$ cat src/rtl/cache_fill_fsm.sv
// Cache miss handler: fetches one block from 16-bit main memory word by word, fills the data array, then writes the tag.
// Optional critical-word-first ordering is enabled by defining CACHE_FILL_CRITICAL_WORD_FIRST_EN.
module cache_fill_fsm #(
  parameter int WORDS  = 8,
  parameter int ADDR_W = 16,
  parameter int OFF_W  = 3
) (
  input  logic              clk,
  input  logic              rst_n,
  input  logic              miss_detected,
  input  logic [ADDR_W-1:0] miss_address,
  input  logic              memory_data_valid,
  input  logic [15:0]       memory_data,
  output logic              fsm_busy,
  output logic              mem_read,
  output logic [ADDR_W-1:0] memory_address,
  output logic              write_data_array,
  output logic [OFF_W-1:0]  data_word_sel,
  output logic [15:0]       fill_data,
  output logic              write_tag_array
);

  typedef enum logic [1:0] {IDLE, FILL, TAG} state_t;

  localparam logic [3:0] WORDS_C = 4'(WORDS);

  state_t            state_q, state_d;
  logic [3:0]        issue_cnt_q, issue_cnt_d;
  logic [3:0]        recv_cnt_q, recv_cnt_d;
  logic [ADDR_W-1:0] base_q, base_d;
  logic [OFF_W-1:0]  start_off;

`ifdef CACHE_FILL_CRITICAL_WORD_FIRST_EN
  logic [OFF_W-1:0]  start_off_q, start_off_d;
  assign start_off = start_off_q;
`else
  assign start_off = '0;
`endif

  // The byte-lane bit (and the word offset without critical-word-first) never reach the datapath.
  logic unused_addr_bits;
  assign unused_addr_bits = ^miss_address[OFF_W:0];

  logic             issue_live;
  logic             wr_word;
  logic [OFF_W-1:0] issue_off;
  logic [OFF_W-1:0] req_off;

  assign issue_live = (issue_cnt_q < WORDS_C);
  // Once every request is out, keep presenting the final request's address.
  assign issue_off  = issue_live ? issue_cnt_q[OFF_W-1:0] : OFF_W'(WORDS - 1);
  assign req_off    = issue_off + start_off;
  assign wr_word    = (state_q == FILL) && memory_data_valid && (recv_cnt_q < WORDS_C);

  assign fsm_busy         = (state_q != IDLE);
  assign mem_read         = (state_q == FILL) && issue_live;
  assign memory_address   = base_q + ADDR_W'({req_off, 1'b0});
  assign write_data_array = wr_word;
  assign data_word_sel    = recv_cnt_q[OFF_W-1:0] + start_off;
  assign fill_data        = memory_data;
  assign write_tag_array  = (state_q == TAG);

  always_comb begin
    state_d     = state_q;
    issue_cnt_d = issue_cnt_q;
    recv_cnt_d  = recv_cnt_q;
    base_d      = base_q;
`ifdef CACHE_FILL_CRITICAL_WORD_FIRST_EN
    start_off_d = start_off_q;
`endif
    case (state_q)
      IDLE: begin
        if (miss_detected) begin
          base_d      = {miss_address[ADDR_W-1:OFF_W+1], {(OFF_W+1){1'b0}}};
`ifdef CACHE_FILL_CRITICAL_WORD_FIRST_EN
          start_off_d = miss_address[OFF_W:1];
`endif
          issue_cnt_d = '0;
          recv_cnt_d  = '0;
          state_d     = FILL;
        end
      end
      FILL: begin
        if (issue_live) issue_cnt_d = issue_cnt_q + 4'd1;
        if (wr_word) begin
          recv_cnt_d = recv_cnt_q + 4'd1;
          if (recv_cnt_q == WORDS_C - 4'd1) state_d = TAG;
        end
      end
      TAG:     state_d = IDLE;
      default: state_d = IDLE;
    endcase
  end

  always_ff @(posedge clk) begin
    if (!rst_n) begin
      state_q     <= IDLE;
      issue_cnt_q <= '0;
      recv_cnt_q  <= '0;
      base_q      <= '0;
`ifdef CACHE_FILL_CRITICAL_WORD_FIRST_EN
      start_off_q <= '0;
`endif
    end else begin
      state_q     <= state_d;
      issue_cnt_q <= issue_cnt_d;
      recv_cnt_q  <= recv_cnt_d;
      base_q      <= base_d;
`ifdef CACHE_FILL_CRITICAL_WORD_FIRST_EN
      start_off_q <= start_off_d;
`endif
    end
  end

endmodule

$ cat config.mk
export PLATFORM = asap7
export DESIGN_NAME = cache_fill_fsm
export DESIGN_NICKNAME = d
export VERILOG_FILES = /design/src/rtl/cache_fill_fsm.sv
export SDC_FILE = /design/constraint.sdc
export NUM_CORES = 1
export LEC_CHECK = 0
export BUFFER_PORTS_ARGS = -buffer_cell BUFx2_ASAP7_75t_R
export CORE_UTILIZATION = 44
export CORNER = TC
export CTS_CLUSTER_SIZE = 8
export DETAILED_ROUTE_END_ITERATION = 8
export GPL_TIMING_DRIVEN = 0
export PLACE_DENSITY = 0.78
export SLEW_MARGIN = 5
export SYNTH_ARGS = -nofsm -noshare
export SYNTH_HDL_FRONTEND = slang
export SYNTH_SLANG_ARGS = --single-unit
$ cat constraint.sdc
# times in ps, capacitances in fF
create_clock -name clk -period 220 [get_ports clk]
set_clock_uncertainty 10 [all_clocks]
set_input_delay 33 -clock clk [delete_from_list [all_inputs] [get_ports clk]]
set_output_delay 33 -clock clk [all_outputs]
set_load 1 [all_outputs]
== Word level (Yosys, flattened, before mapping) ==
Cells that the tools add are included.

* Add/subtract/negate cells: 3
* $lt $le $gt $ge: 2
* Equality and inequality tests: 7
* Muxes and demuxes: 10
* Reduce and logical (&&, ||, !) cells: 10

{| class="wikitable"
|+ Operator list
! kind !! count
|-
| adder 16 x 4 -> 16 bit || 1
|-
| one-hot mux 4 bit (2 select lines) || 2
|-
| 2-to-1 mux 4 bit || 3
|-
| AND reduction 3 bit || 3
|-
| adder 4 x 1 -> 4 bit (second input constant) || 2
|-
| less-than comparator 4 bit (second input constant) || 2
|-
| 2-to-1 mux 2 bit || 3
|-
| != test 2 bit (second input constant) || 3
|-
| equality test 4 x 3 -> 1 bit (second input constant) || 1
|-
| one-hot mux 2 bit (2 select lines) || 1
|-
| nonzero test 2 bit || 2
|-
| logical AND 1 bit || 3
|-
| 2-to-1 mux 3 bit || 1
|-
| equality test 2 x 1 -> 1 bit (second input constant) || 1
|-
| equality test 2 bit (second input constant) || 1
|-
| zero test 2 bit || 1
|-
| != test 2 x 1 -> 1 bit (second input constant) || 1
|-
| AND reduction 2 bit || 1
|}

* Register bits after elaboration: 22
* Bits of input ports: 36
* Output and inout bits: 39
* Logic and storage cells: 36

== Depth between registers and ports, before layout ==
Gate-level depths: netlist (run 1).

* Word-level depth: 5
* Gate-level depth with buffers: 5
* Gate-level depth less buffers: 5

== Worst setup path after synthesis (run 1) ==
Ideal clock, no wire load.

* Path kind: reg2reg
* Start: register state_q[1]
* End: register recv_cnt_q[1]
* Library setup time: 20.1 ps
* Data arrival time: 184.2 ps
* Required time: 189.9 ps
* Setup slack: 5.7 ps
* Stages on the path, launching flop included: 6
* Path buffers: 0
* Clock period less this slack: 214.3 ps
* Cell sequence: DFFHQNx1 INVx2 OR3x2 INVx2 AND3x1 OA211x2

* Cells in the longest elaborated chain, start to end: 5
* Elaborated cells on any way between the ends: 9
* Classes of those cells: 3 x eq/ne; 1 x mux; 5 x reduce/logical

{| class="wikitable"
|+ Ends and longest elaborated chain
! element !! line !! text
|-
| start: declaration || 27 || <nowiki>state_t state_q, state_d;</nowiki>
|-
| start signal: assignment || 105 || <nowiki>state_q <= state_d;</nowiki>
|-
| equality test 2 x 1 -> 1 bit || 53 || <nowiki>assign wr_word = (state_q == FILL) && memory_data_valid && (recv_cnt_q < WORDS_C);</nowiki>
|-
| logical AND 1 bit (2 in a row) || 53 ||
|-
| via write_data_array || 17 || <nowiki>output logic write_data_array,</nowiki>
|-
| != test 2 bit (no source line) || - ||
|-
| AND reduction 3 bit (no source line) || - ||
|-
| end signal: assignment || 107 || <nowiki>recv_cnt_q <= recv_cnt_d;</nowiki>
|-
| end: declaration || 29 || <nowiki>logic [3:0] recv_cnt_q, recv_cnt_d;</nowiki>
|}

The timed path passes the listed nets, and every way through them passes these cells.
A chain may end at the register's enable or synchronous reset.

== Final worst setup path (run 1) ==
* Start: register state_q[1]
* End: output port fsm_busy

* Cells in the longest elaborated chain, start to end: 1

{| class="wikitable"
|+ Ends and longest elaborated chain
! element !! line !! text
|-
| nonzero test 2 bit || 55 || <nowiki>assign fsm_busy = (state_q != IDLE);</nowiki>
|-
| end: declaration || 14 || <nowiki>output logic fsm_busy,</nowiki>
|}

No other way between the ends.

==> results of run 1 <==
## per-stage QoR
stage / utilization [%] / setup WS, ps
finish: 68.87 / -22.47
global route: 68.87 / -29.68
CTS: 67.45 / -26.91
detailed placement: 62.42 / -6.393
global placement: 62.42 / -5.392
floorplan: - / 5.691
## final timing paths
path | to | slack, ps
worst max-delay path | fsm_busy | -22
worst min-delay path | base_q[8] | 9
worst max register to register | base_q[12] | -22
worst min register to register | state_q[1] | 58
## layer usage
| layer | track usage [%] | routed length [um] |
|---|---|---|
| M6 | 0 | 0 |
| M2 | 14.25 | 145 |
| M7 | 0 | 0 |
| M5 | 3.489 | 28 |
| M3 | 13.99 | 164 |
| M4 | 3.080 | 35 |
## cell usage in the layout (no fill, tap or decap), drive strengths merged
cell type / n
OAI21: 1
AO32: 1
OR3: 17
NOR2: 3
OA21: 6
NAND2: 5
INV: 23
OR2: 1
AND4: 2
AND5: 1
AND2: 4
BUF: 97
TIELO: 1
DFFHQN: 22
OA211: 15
AND3: 5
OAI22: 2
AOI211: 1
## area by class of cell
class / count / area [um2]
plain buffers: 24 / 1.837
inverters: 23 / 1.050
repair buffers: 69 / 5.540
well taps: 42 / 1.225
clock buffers: 4 / 0.3353
flip-flops and latches: 22 / 6.430
tie cells: 1 / 0.04374
fillers: 192 / 10.48
multi-input cells: 64 / 6.736
## cells by family (layout without fill, tap and decap cells)
| family | Yosys count | in the layout | share of synthesized area [%] |
|---|---|---|---|
| other | 1 | 1 | 0.2745 |
| AOI/OAI and AO/OA | 26 | 26 | 19.21 |
| buffers and inverters | 49 | 120 | 18.94 |
| and+or+nand+nor | 38 | 38 | 21.32 |
| DFF | 22 | 22 | 40.26 |
## synth_stat cells
cell / count
AND4x1: 2
DFFHQNx1: 22
INVx1: 21
AND5x1: 1
OA211x2: 15
OAI22x1: 2
NOR2x1: 3
AOI211x1: 1
AND3x1: 5
BUFx2: 24
OR2x2: 1
OR3x2: 1
OA21x2: 6
OAI21x1: 1
OR3x1: 16
NAND2x1: 5
TIELOx1: 1
BUFx3: 1
BUFx6f: 1
AO32x1: 1
AND2x2: 4
INVx2: 2
## sequential cells by signal (all words and copies together) (netlist names)
| name | cells |
|---|---|
| issue_cnt_q | 4 |
| state_q | 2 |
| recv_cnt_q | 4 |
| base_q | 12 |
## power by group through the flow
stage	sequential, mW	combinational [mW]	clock, mW
after floorplan	0.134	0.0368	0
after CTS	0.129	0.0655	0.0589
after detailed placement	0.135	0.0580	0
after global routing	0.130	0.0692	0.0620
final	0.129	0.0661	0.0590
after global placement	0.135	0.0575	0
## worst register-to-register path, stage delays in order (launching register included)
cell and delay, ps:
DFFHQNx1 71, BUFx3 26, NAND2x1 11, BUFx3 22, BUFx3 18, BUFx6f 19
OR3x1 29, OA211x2 35
## repair_timing
item,4_1_cts,5_1_grt
pin swaps,3,4
gates resized for setup,16,5
endpoints found under the setup margin,19,28
setup buffers,11,6
==> results.md, run 1 <==
- Status: finished with violations
- Failing checks: negative setup slack
- Final setup viols: 21
- Data required, critical path: 177 ps
- Mean area per synthesized cell: 0.1172 um2
- Period utilization: 110.2%
- Worst path cell trace: BUFx3 -> NAND2x1 -> BUFx3 -> BUFx3
- Synth area leaders: DFFHQNx1 (40%), BUFx2 (11%), OA211x2 (11%)
- Final Hold Viols: 0
- Detail-routed via count per cell: 5.606
- IO Port Bufs: 53
- Final worst slack: -22.47 ps
- Root buf cell: BUFx2
- Fmax: 4.124 GHz
- Max VDD drop: 3.739 mV
- Sequential area share after synthesis: 40.26%
- First-pass GRT wire length: 604 um
- Final TNS setup: -266.1 ps
- DRT Wirelength: 374 um
- Layout net count: 244
- Clock share of power: 23.2%
- Clock slew at reported path FFs: 38 ps
- Remaining Overflow, GRT: 0
- Clock latency at the later pin of the worst-skew pair: 48 ps
- Synth cell types: 22
- Routed vias: 1396
- Sink Count: 22
- Max stage delay on crit path: 71 ps
- Initial core utilization: 47.32%
- CP bufs+invs: 3
- Hold WC Path Type: input port to flop
- Max-cap viol count: 0
- Die height: 8.018 um
- CP Capture Type: output pin
- Hold WS: 9.236 ps
- Synth-to-Final Area Change: 45.56%
- Die X: 8.018 um
- Leakage power: 22.74 nW
- 1st-pass router iterations: 2
- Syn Std Cell Area: 15.94 um2
- Worst-case clock buffer depth: 2
- Pwr Total: 0.2545 mW
- Placeable Area: 33.68 um2
- Antenna-violating nets left: 0
- Depth of the CTS H-tree: 1
- CTS tree: done
- Fin crit period: 242.5 ps
- Placed Area: 21.02 um2
- CP delay by family, top: flip-flops
- Cell taking the most area after synthesis: DFFHQNx1
- Max-slew violations: 0
- CP dominant cell by count: BUFx3
- Stages on worst setup path: 4
- Critical Path AT: 199 ps
- Antenna diode count: 0
- Sw Share: 26.47%
- Warning count from the yosys run: 1
- DR WL/cell: 1.502 um
- Critical path class: flop to output pin
- DP Cell Count: 231
- Seq cells post-synth: 22
- Power density over the cells: 10970 mW/mm2
- Cell Int Power: 0.1871 mW
- Site Rows: 21
- Hold path depth: 2
- NetSw: 0.06735 mW
- Design area: 23.20 um2
- CP max-delay cell: DFFHQNx1
- Synth Net Count: 172
- Reg2Reg Depth: 7
- Final Non-Filler Cells: 249
- Layout cell share with drive strength beyond 1: 63.77%
- Full die area: 64.29 um2
- Min-delay src: rst_n
- Worst relative slew slack: 78.85%
- Largest net degree at the start of global routing: 13
- Post-CTS Hold Buffers: 0
- CP startpoint: state_q[1]
- Ports: 75
- DP Wirelength: 284.9 um
- Vias in the first global route: 1367
- GRT Total Usage: 7.087%
- Reg power frac: 50.8%
- Initial DRC Count: 32
- CP Launch Type: flop
- Crit path max fanout: 4
- Synthesized instance count: 136
- Actual slew at the worst max-slew pin: 67.67 ps
- RSZ-0062 raised after global routing: yes
- Final GP Congestion: 0.4996
- Num CTS Buffers: 3
- # DRC: 0
- Combinational fraction of design power: 26.0%
- Worst reg2reg path startpoint: state_q[1]
- Share of the synthesized area in the top cell type: 40.26%
Power figures use the tool's default switching activity.
==> run 2, diff against run 1 <==
- CORE_MARGIN: unset -> 1
- CORE_UTILIZATION: 44 -> 40
- PLACE_DENSITY: 0.78 -> 0.75
- clock period: 220 -> 200 ps (I/O delays scaled with it)
==> run 2 against run 1 <==
The run still ends with negative setup slack unresolved. Count of clock-buffer cells in the layout unchanged. Final cell count up 3.2%. Flip-flop and latch count unchanged. Utilization down 6.8 points. Final area up 4.0%. Combinational power up 17%. Critical endpoint is now write_data_array. Highest routed layer unchanged.
==> results.md, run 2 (synthesized netlist as in run 1, its figures left out) <==
- CP max-delay cell: DFFHQNx1
- Data required, critical path: 160 ps (-17 ps)
- Max VDD drop: 4.460 mV (+19%)
- Critical Path AT: 198 ps (-2 ps)
- Antenna-violating nets left: 0 (unchanged)
- Site Rows: 23 (+9.5%)
- CP Capture Type: output pin
- Post-layout util: 62.03% (-6.8 points)
- Final worst slack: -37.64 ps (-15.18 ps)
- Ports: 75 (unchanged)
- Crit path max fanout: 3 (-1)
- Hold WC Path Type: input port to flop
- DP Wirelength: 299.7 um (+5.2%)
- Max reg flops: 12 (unchanged)
- M3 routed WL: 200 um (+22%)
- Detail-routed via count per cell: 5.494 (-2.0%)
- DR WL/cell: 1.615 um (+7.5%)
- Fin crit period: 237.6 ps
- Dpl ws: -28.67 ps (-22.28 ps)
- Pwr Total: 0.2833 mW (+11%)
- Reg2Reg Depth: 6 (-1)
- Die X: 8.311 um (+3.7%)
- Worst reg2reg setup slack: -34 ps (-12 ps)
- Full die area: 69.07 um2 (+7.4%)
- Vias in the first global route: 1515 (+11%)
- Die height: 8.311 um (+3.7%)
- Top reg by flops: base_q
- Antenna diode count: 0 (unchanged)
- Top Layer Used: M5
- Min-delay src: rst_n
- Final Hold Viols: 0 (unchanged)
- Max stage delay on crit path: 67 ps (-3 ps)
- Actual slew at the worst max-slew pin: 69.08 ps (+1.413 ps)
- # DRC: 0 (unchanged)
- Sink Count: 22 (unchanged)
- Status: finished with violations
- Failing checks: negative setup slack
- Worst relative slew slack: 78.41% (-0.44 points)
- Clock slew at reported path FFs: 37 ps (-2 ps)
- GRT Total Usage: 7.588% (+0.50 points)
- CTS tree: done
- CP delay by family, top: flip-flops
- Fmax: 4.208 GHz
- First-pass GRT wire length: 650 um (+7.6%)
- Remaining Overflow, GRT: 0 (unchanged)
- Synth-to-Final Area Change: 51.42%
- CP Launch Type: flop
- Num CTS Buffers: 3 (unchanged)
- Depth of the CTS H-tree: 1 (unchanged)
- Final setup viols: 29 (+38%)
- Initial core utilization: 40.97% (-6.3 points)
- Final TNS setup: -669.9 ps (-403.8 ps)
- Largest net degree at the start of global routing: 13 (unchanged)
- IO Port Bufs: 53 (unchanged)
- Placeable Area: 38.90 um2 (+15%)
- Largest regs: base_q: 12 flops, issue_cnt_q: 4 flops, recv_cnt_q: 4 flops
- DRT M2 WL: 140 um (-3.4%)
- Hold EP: base_q[9]
- Clock latency at the later pin of the worst-skew pair: 47 ps (about the same)
- Post-CTS Hold Buffers: 0 (unchanged)
- DR WL M4: 35 um (unchanged)
- Routed vias: 1412 (+1.1%)
- Period utilization: 118.8%
- Layout cell share with drive strength beyond 1: 65.40% (+1.6 points)
- CP startpoint: recv_cnt_q[3]
- Commonest non-fill, non-tap cell in the layout: BUFx2
- Worst path cell trace: NAND2x1 -> OR3x2 -> INVx2 -> BUFx3
- Most frequent cells in the layout: BUFx2 (68), BUFx3 (21), INVx1 (20), DFFHQNx1 (20), OR3x1 (16)
- Layout net count: 248 (+1.6%)
- Final GP Congestion: 0.5102 (+2.1%)
- 1st-pass router iterations: 2 (unchanged)
- Leakage power: 24.57 nW (+8.1%)
- Stages on worst setup path: 4 (unchanged)
- CP bufs+invs: 2 (-1)
- Worst r2r dst: issue_cnt_q[2]
- Worst reg2reg path startpoint: state_q[1]
- Initial DRC Count: 13 (-59%)
- Power density over the cells: 11740 mW/mm2 (+7.0%)
- Max-slew violations: 0 (unchanged)
- Hold path depth: 2 (unchanged)
- Max-cap viol count: 0 (unchanged)
- DRT Wirelength: 415 um (+11%)
- Root buf cell: BUFx2
- Critical path class: flop to output pin
- RSZ-0062 raised after global routing: yes
- Worst-case clock buffer depth: 2 (unchanged)
## run 2: cell count changes in the layout (fill, tap and decap cells not counted)
cell,change
NAND2x2,+1
DFFHQNx1,-1
NAND2x1,-1
BUFx6f,+5
BUFx2,-3
DFFHQNx2,+1
BUFx4f,+2
## run 2: timing repair
action                                 CTS  global route
cloned                                   0             0
endpoints found under the hold margin    0             0
setup buffers                           19             3
resized for setup                       27             3
setup endpoints to repair               28            30
pin swaps                               10             4
## run 2: final cells by class
cell class,count,area (um2)
plain buffers,22,1.750
multi-input cells,64,6.794
tie cells,1,0.04374
inverters,23,1.050
flip-flops and latches,22,6.444
well taps,46,1.341
fillers,230,14.77
clock buffers,4,0.3353
repair buffers,75,6.371
## run 2: worst max-delay path by stage
stage,to,slack (ps)
floorplan,recv_cnt_q[1],-14
global placement,issue_cnt_q[2],-24
detailed placement,base_q[12],-29
CTS,mem_read,-42
global route,mem_read,-45
finish,write_data_array,-38
## run 2: power by group
| part | internal, mW | switching, mW |
|---|---|---|
| clock | 0.0246 | 0.0389 |
| sequential | 0.138 | 0.00404 |
| combinational | 0.0459 | 0.0313 |
## run 2: worst reg2reg max path: cells and delay by family, from the launching register on
family	cells	stage delay, ps
flops	1	68
buf+inv	2	48
compound gates	2	67
simple gates	2	41
## run 2: stage by stage
step	hold slack [ps]	cell area (um2)	instances
6_report	7.082	24.13	257
5_1_grt	4.542	24.13	257
4_1_cts	6.557	23.88	255
3_5_place_dp	63.42	21.14	235
3_3_place_gp	62.87	21.14	235
2_1_floorplan	42.75	15.94	136
## run 2: per-layer routing
| layer | GRT usage (%) | up-vias |
|---|---|---|
| M1 | - | 581 |
| M2 | 13.43 | 699 |
| M3 | 16.37 | 88 |
| M4 | 3.049 | 44 |
| M5 | 4.228 | 0 |
| M6 | 0 | 0 |
| M7 | 0 | - |
==> run 3, diff against run 2 <==
--- a/config.mk
+++ b/config.mk
@@ -15,2 +15,3 @@
 export PLACE_DENSITY = 0.75
+export SETUP_SLACK_MARGIN = 40.0
 export SLEW_MARGIN = 5
--- a/constraint.sdc
+++ b/constraint.sdc
@@ -5,2 +5,2 @@
 set_output_delay 30 -clock clk [all_outputs]
-set_load 1 [all_outputs]
+set_load 5 [all_outputs]
==> run 3 against run 2 <==
The run still ends with negative setup slack unresolved. Routed wire length up 2.2%. Global-route usage down 0.059 points. Final area up 12%.
==> results.md, run 3 (synthesized netlist as in run 1, its figures left out) <==
- Status: finished with violations
- Failing checks: negative setup slack
- Synth-to-Final Area Change: 68.89%
- DR WL M4: 43 um (+23%)
- Fin crit period: 251.4 ps (+13.80 ps)
- Clock latency at the later pin of the worst-skew pair: 49 ps (+2 ps)
- Layout net count: 264 (+6.5%)
- Largest regs: base_q: 12 flops, issue_cnt_q: 4 flops, recv_cnt_q: 4 flops
- Leakage power: 30.65 nW (+25%)
- Initial core utilization: 40.97% (unchanged)
- CP Capture Type: output pin
- Period utilization: 125.7% (+6.9 points)
- Reg2Reg Depth: 8 (+2)
- Final Non-Filler Cells: 273 (+6.2%)
- First-pass GRT wire length: 652 um (+0.31%)
- Design area: 26.91 um2 (+12%)
- Combinational fraction of design power: 36.8% (+9.5 points)
- Hold WC Path Type: input port to flop
- Largest net degree at the start of global routing: 14 (+1)
- CTS tree: done
- Fmax: 3.977 GHz (-5.5%)
- GRT Total Usage: 7.528% (-0.059 points)
- Sw Share: 31.96% (+5.7 points)
- Placed Area: 21.29 um2 (+0.69%)
- Die X: 8.311 um (unchanged)
- Vias in the first global route: 1541 (+1.7%)
- Top reg by flops: base_q
- Detail-routed via count per cell: 5.619 (+2.3%)
- Max-cap viol count: 0 (unchanged)
- Data required, critical path: 160 ps (about the same)
- Hold path depth: 2 (unchanged)
- Commonest non-fill, non-tap cell in the layout: BUFx2
- # DRC: 0 (unchanged)
- DR WL/cell: 1.553 um (-3.8%)
- Final setup viols: 32 (+10%)
- Depth of the CTS H-tree: 1 (unchanged)
- Pwr Total: 0.3196 mW (+13%)
- Ports: 75 (unchanged)
- Power density over the cells: 11870 mW/mm2 (+1.2%)
- Final Hold Viols: 0 (unchanged)
- Worst-case clock buffer depth: 2 (unchanged)
- DRT Wirelength: 424 um (+2.2%)
- CP Launch Type: flop
- Worst relative slew slack: 79.30% (+0.89 points)
- Full die area: 69.07 um2 (unchanged)
- Root buf cell: BUFx2
- Final GP Congestion: 0.5415 (+6.1%)
- 1st-pass router iterations: 3 (+1)
- Initial DRC Count: 5 (-8)
- Clock slew at reported path FFs: 39 ps (+2 ps)
- Max-slew violations: 0 (unchanged)
- DRT M2 WL: 143 um (+2.1%)
- RSZ-0062 raised after global routing: yes
- Layout cell share with drive strength beyond 1: 67.40% (+2.0 points)
- Clock share of power: 18.8% (-3.6 points)
- Reg power frac: 44.4% (-5.9 points)
- Antenna-violating nets left: 0 (unchanged)
- IO Port Bufs: 53 (unchanged)
- Antenna diode count: 0 (unchanged)
- DP Wirelength: 290 um (-3.2%)
- Actual slew at the worst max-slew pin: 66.24 ps (-2.845 ps)
- Site Rows: 23 (unchanged)
- Most frequent cells in the layout: BUFx2 (54), BUFx3 (38), BUFx6f (21), DFFHQNx1 (21), INVx1 (20)
- Sink Count: 22 (unchanged)
- Routed vias: 1534 (+8.6%)
- Critical Path AT: 211 ps (+14 ps)
- Placeable Area: 38.90 um2 (unchanged)
- M3 routed WL: 202 um (+1.0%)
- Crit path max fanout: 2 (-1)
- Max reg flops: 12 (unchanged)
- Max VDD drop: 3.928 mV (-12%)
- NetSw: 0.1021 mW (+37%)
- Final worst slack: -51.45 ps (-13.81 ps)
- Die height: 8.311 um (unchanged)
- Num CTS Buffers: 3 (unchanged)
- Critical path class: flop to output pin
- Cell Int Power: 0.2174 mW (+4.1%)
- Remaining Overflow, GRT: 0 (unchanged)
- # fillers: 213 (-7.4%)
- DP Cell Count: 235 (unchanged)
run 3: cell types whose count changed in the layout (fill, tap and decap cells not counted), sizes merged:
cell	before	now
BUF	101	116
INV	23	24
run 3: layout make-up:
type,count,area (um2),area share (%)
Tie cell,1,0.04374,0.1625
Inverter,23,1.108,4.117
Clock buffer,3,0.2187,0.8126
Multi-Input combinational cell,64,6.955,25.84
Timing Repair Buffer,87,8.588,31.91
Buffer,26,2.158,8.017
Sequential cell,22,6.430,23.89
Clock inverter,1,0.07290,0.2709
Tap cell,46,1.341,4.984
run 3: metal layers:
layer  vias to the layer above  share of wire [%]  track usage [%]
M1                         613                  -                -
M2                         774                 34            13.75
M3                         103                 48            15.57
M4                          44                 10            3.963
M5                           0                8.3            3.652
M6                           0                  0                0
M7                           -                  0                0
run 3: worst paths after layout:
check | from | end | slack, ps
min | rst_n | base_q[8] | 5
min reg2reg | base_q[11] | base_q[11] | 65
max | state_q[1] | fsm_busy | -51
max reg2reg | state_q[1] | base_q[12] | -50
run 3: critical path: stages (launching register included):
cell	delay, ps
DFFHQNx1	67
BUFx3	28
BUFx6f	18
NAND2x2	11
BUFx6f	18
BUFx6f	18
run 3: power by group through the flow:
stage | logic [mW] | registers, mW | clock network [mW]
4_1_cts | 0.110 | 0.142 | 0.0594
3_5_place_dp | 0.0872 | 0.148 | 0
5_1_grt | 0.122 | 0.142 | 0.0651
2_1_floorplan | 0.0634 | 0.148 | 0
6_report | 0.118 | 0.142 | 0.0599
3_3_place_gp | 0.0863 | 0.148 | 0
run 3: what timing repair did:
item | in CTS | in global routing
resized for setup | 66 | 8
hold buffers | 0 | 0
endpoints found under the setup margin | 44 | 44
pin swaps | 7 | 4
setup buffers | 21 | 12
gates cloned | 1 | 0
run 3: per-stage QoR:
stage	util [%]	setup slack (ps)	hold slack, ps	TNS [ps]
global route	69.19	-59.40	0.05516	-1243
floorplan	-	-21.29	42.75	-92.96
finish	69.19	-51.45	4.806	-1086
global placement	54.72	-27.50	62.93	-316.8
detailed placement	54.72	-28.79	63.10	-338.8
CTS	65.52	-43.62	5.368	-746.8
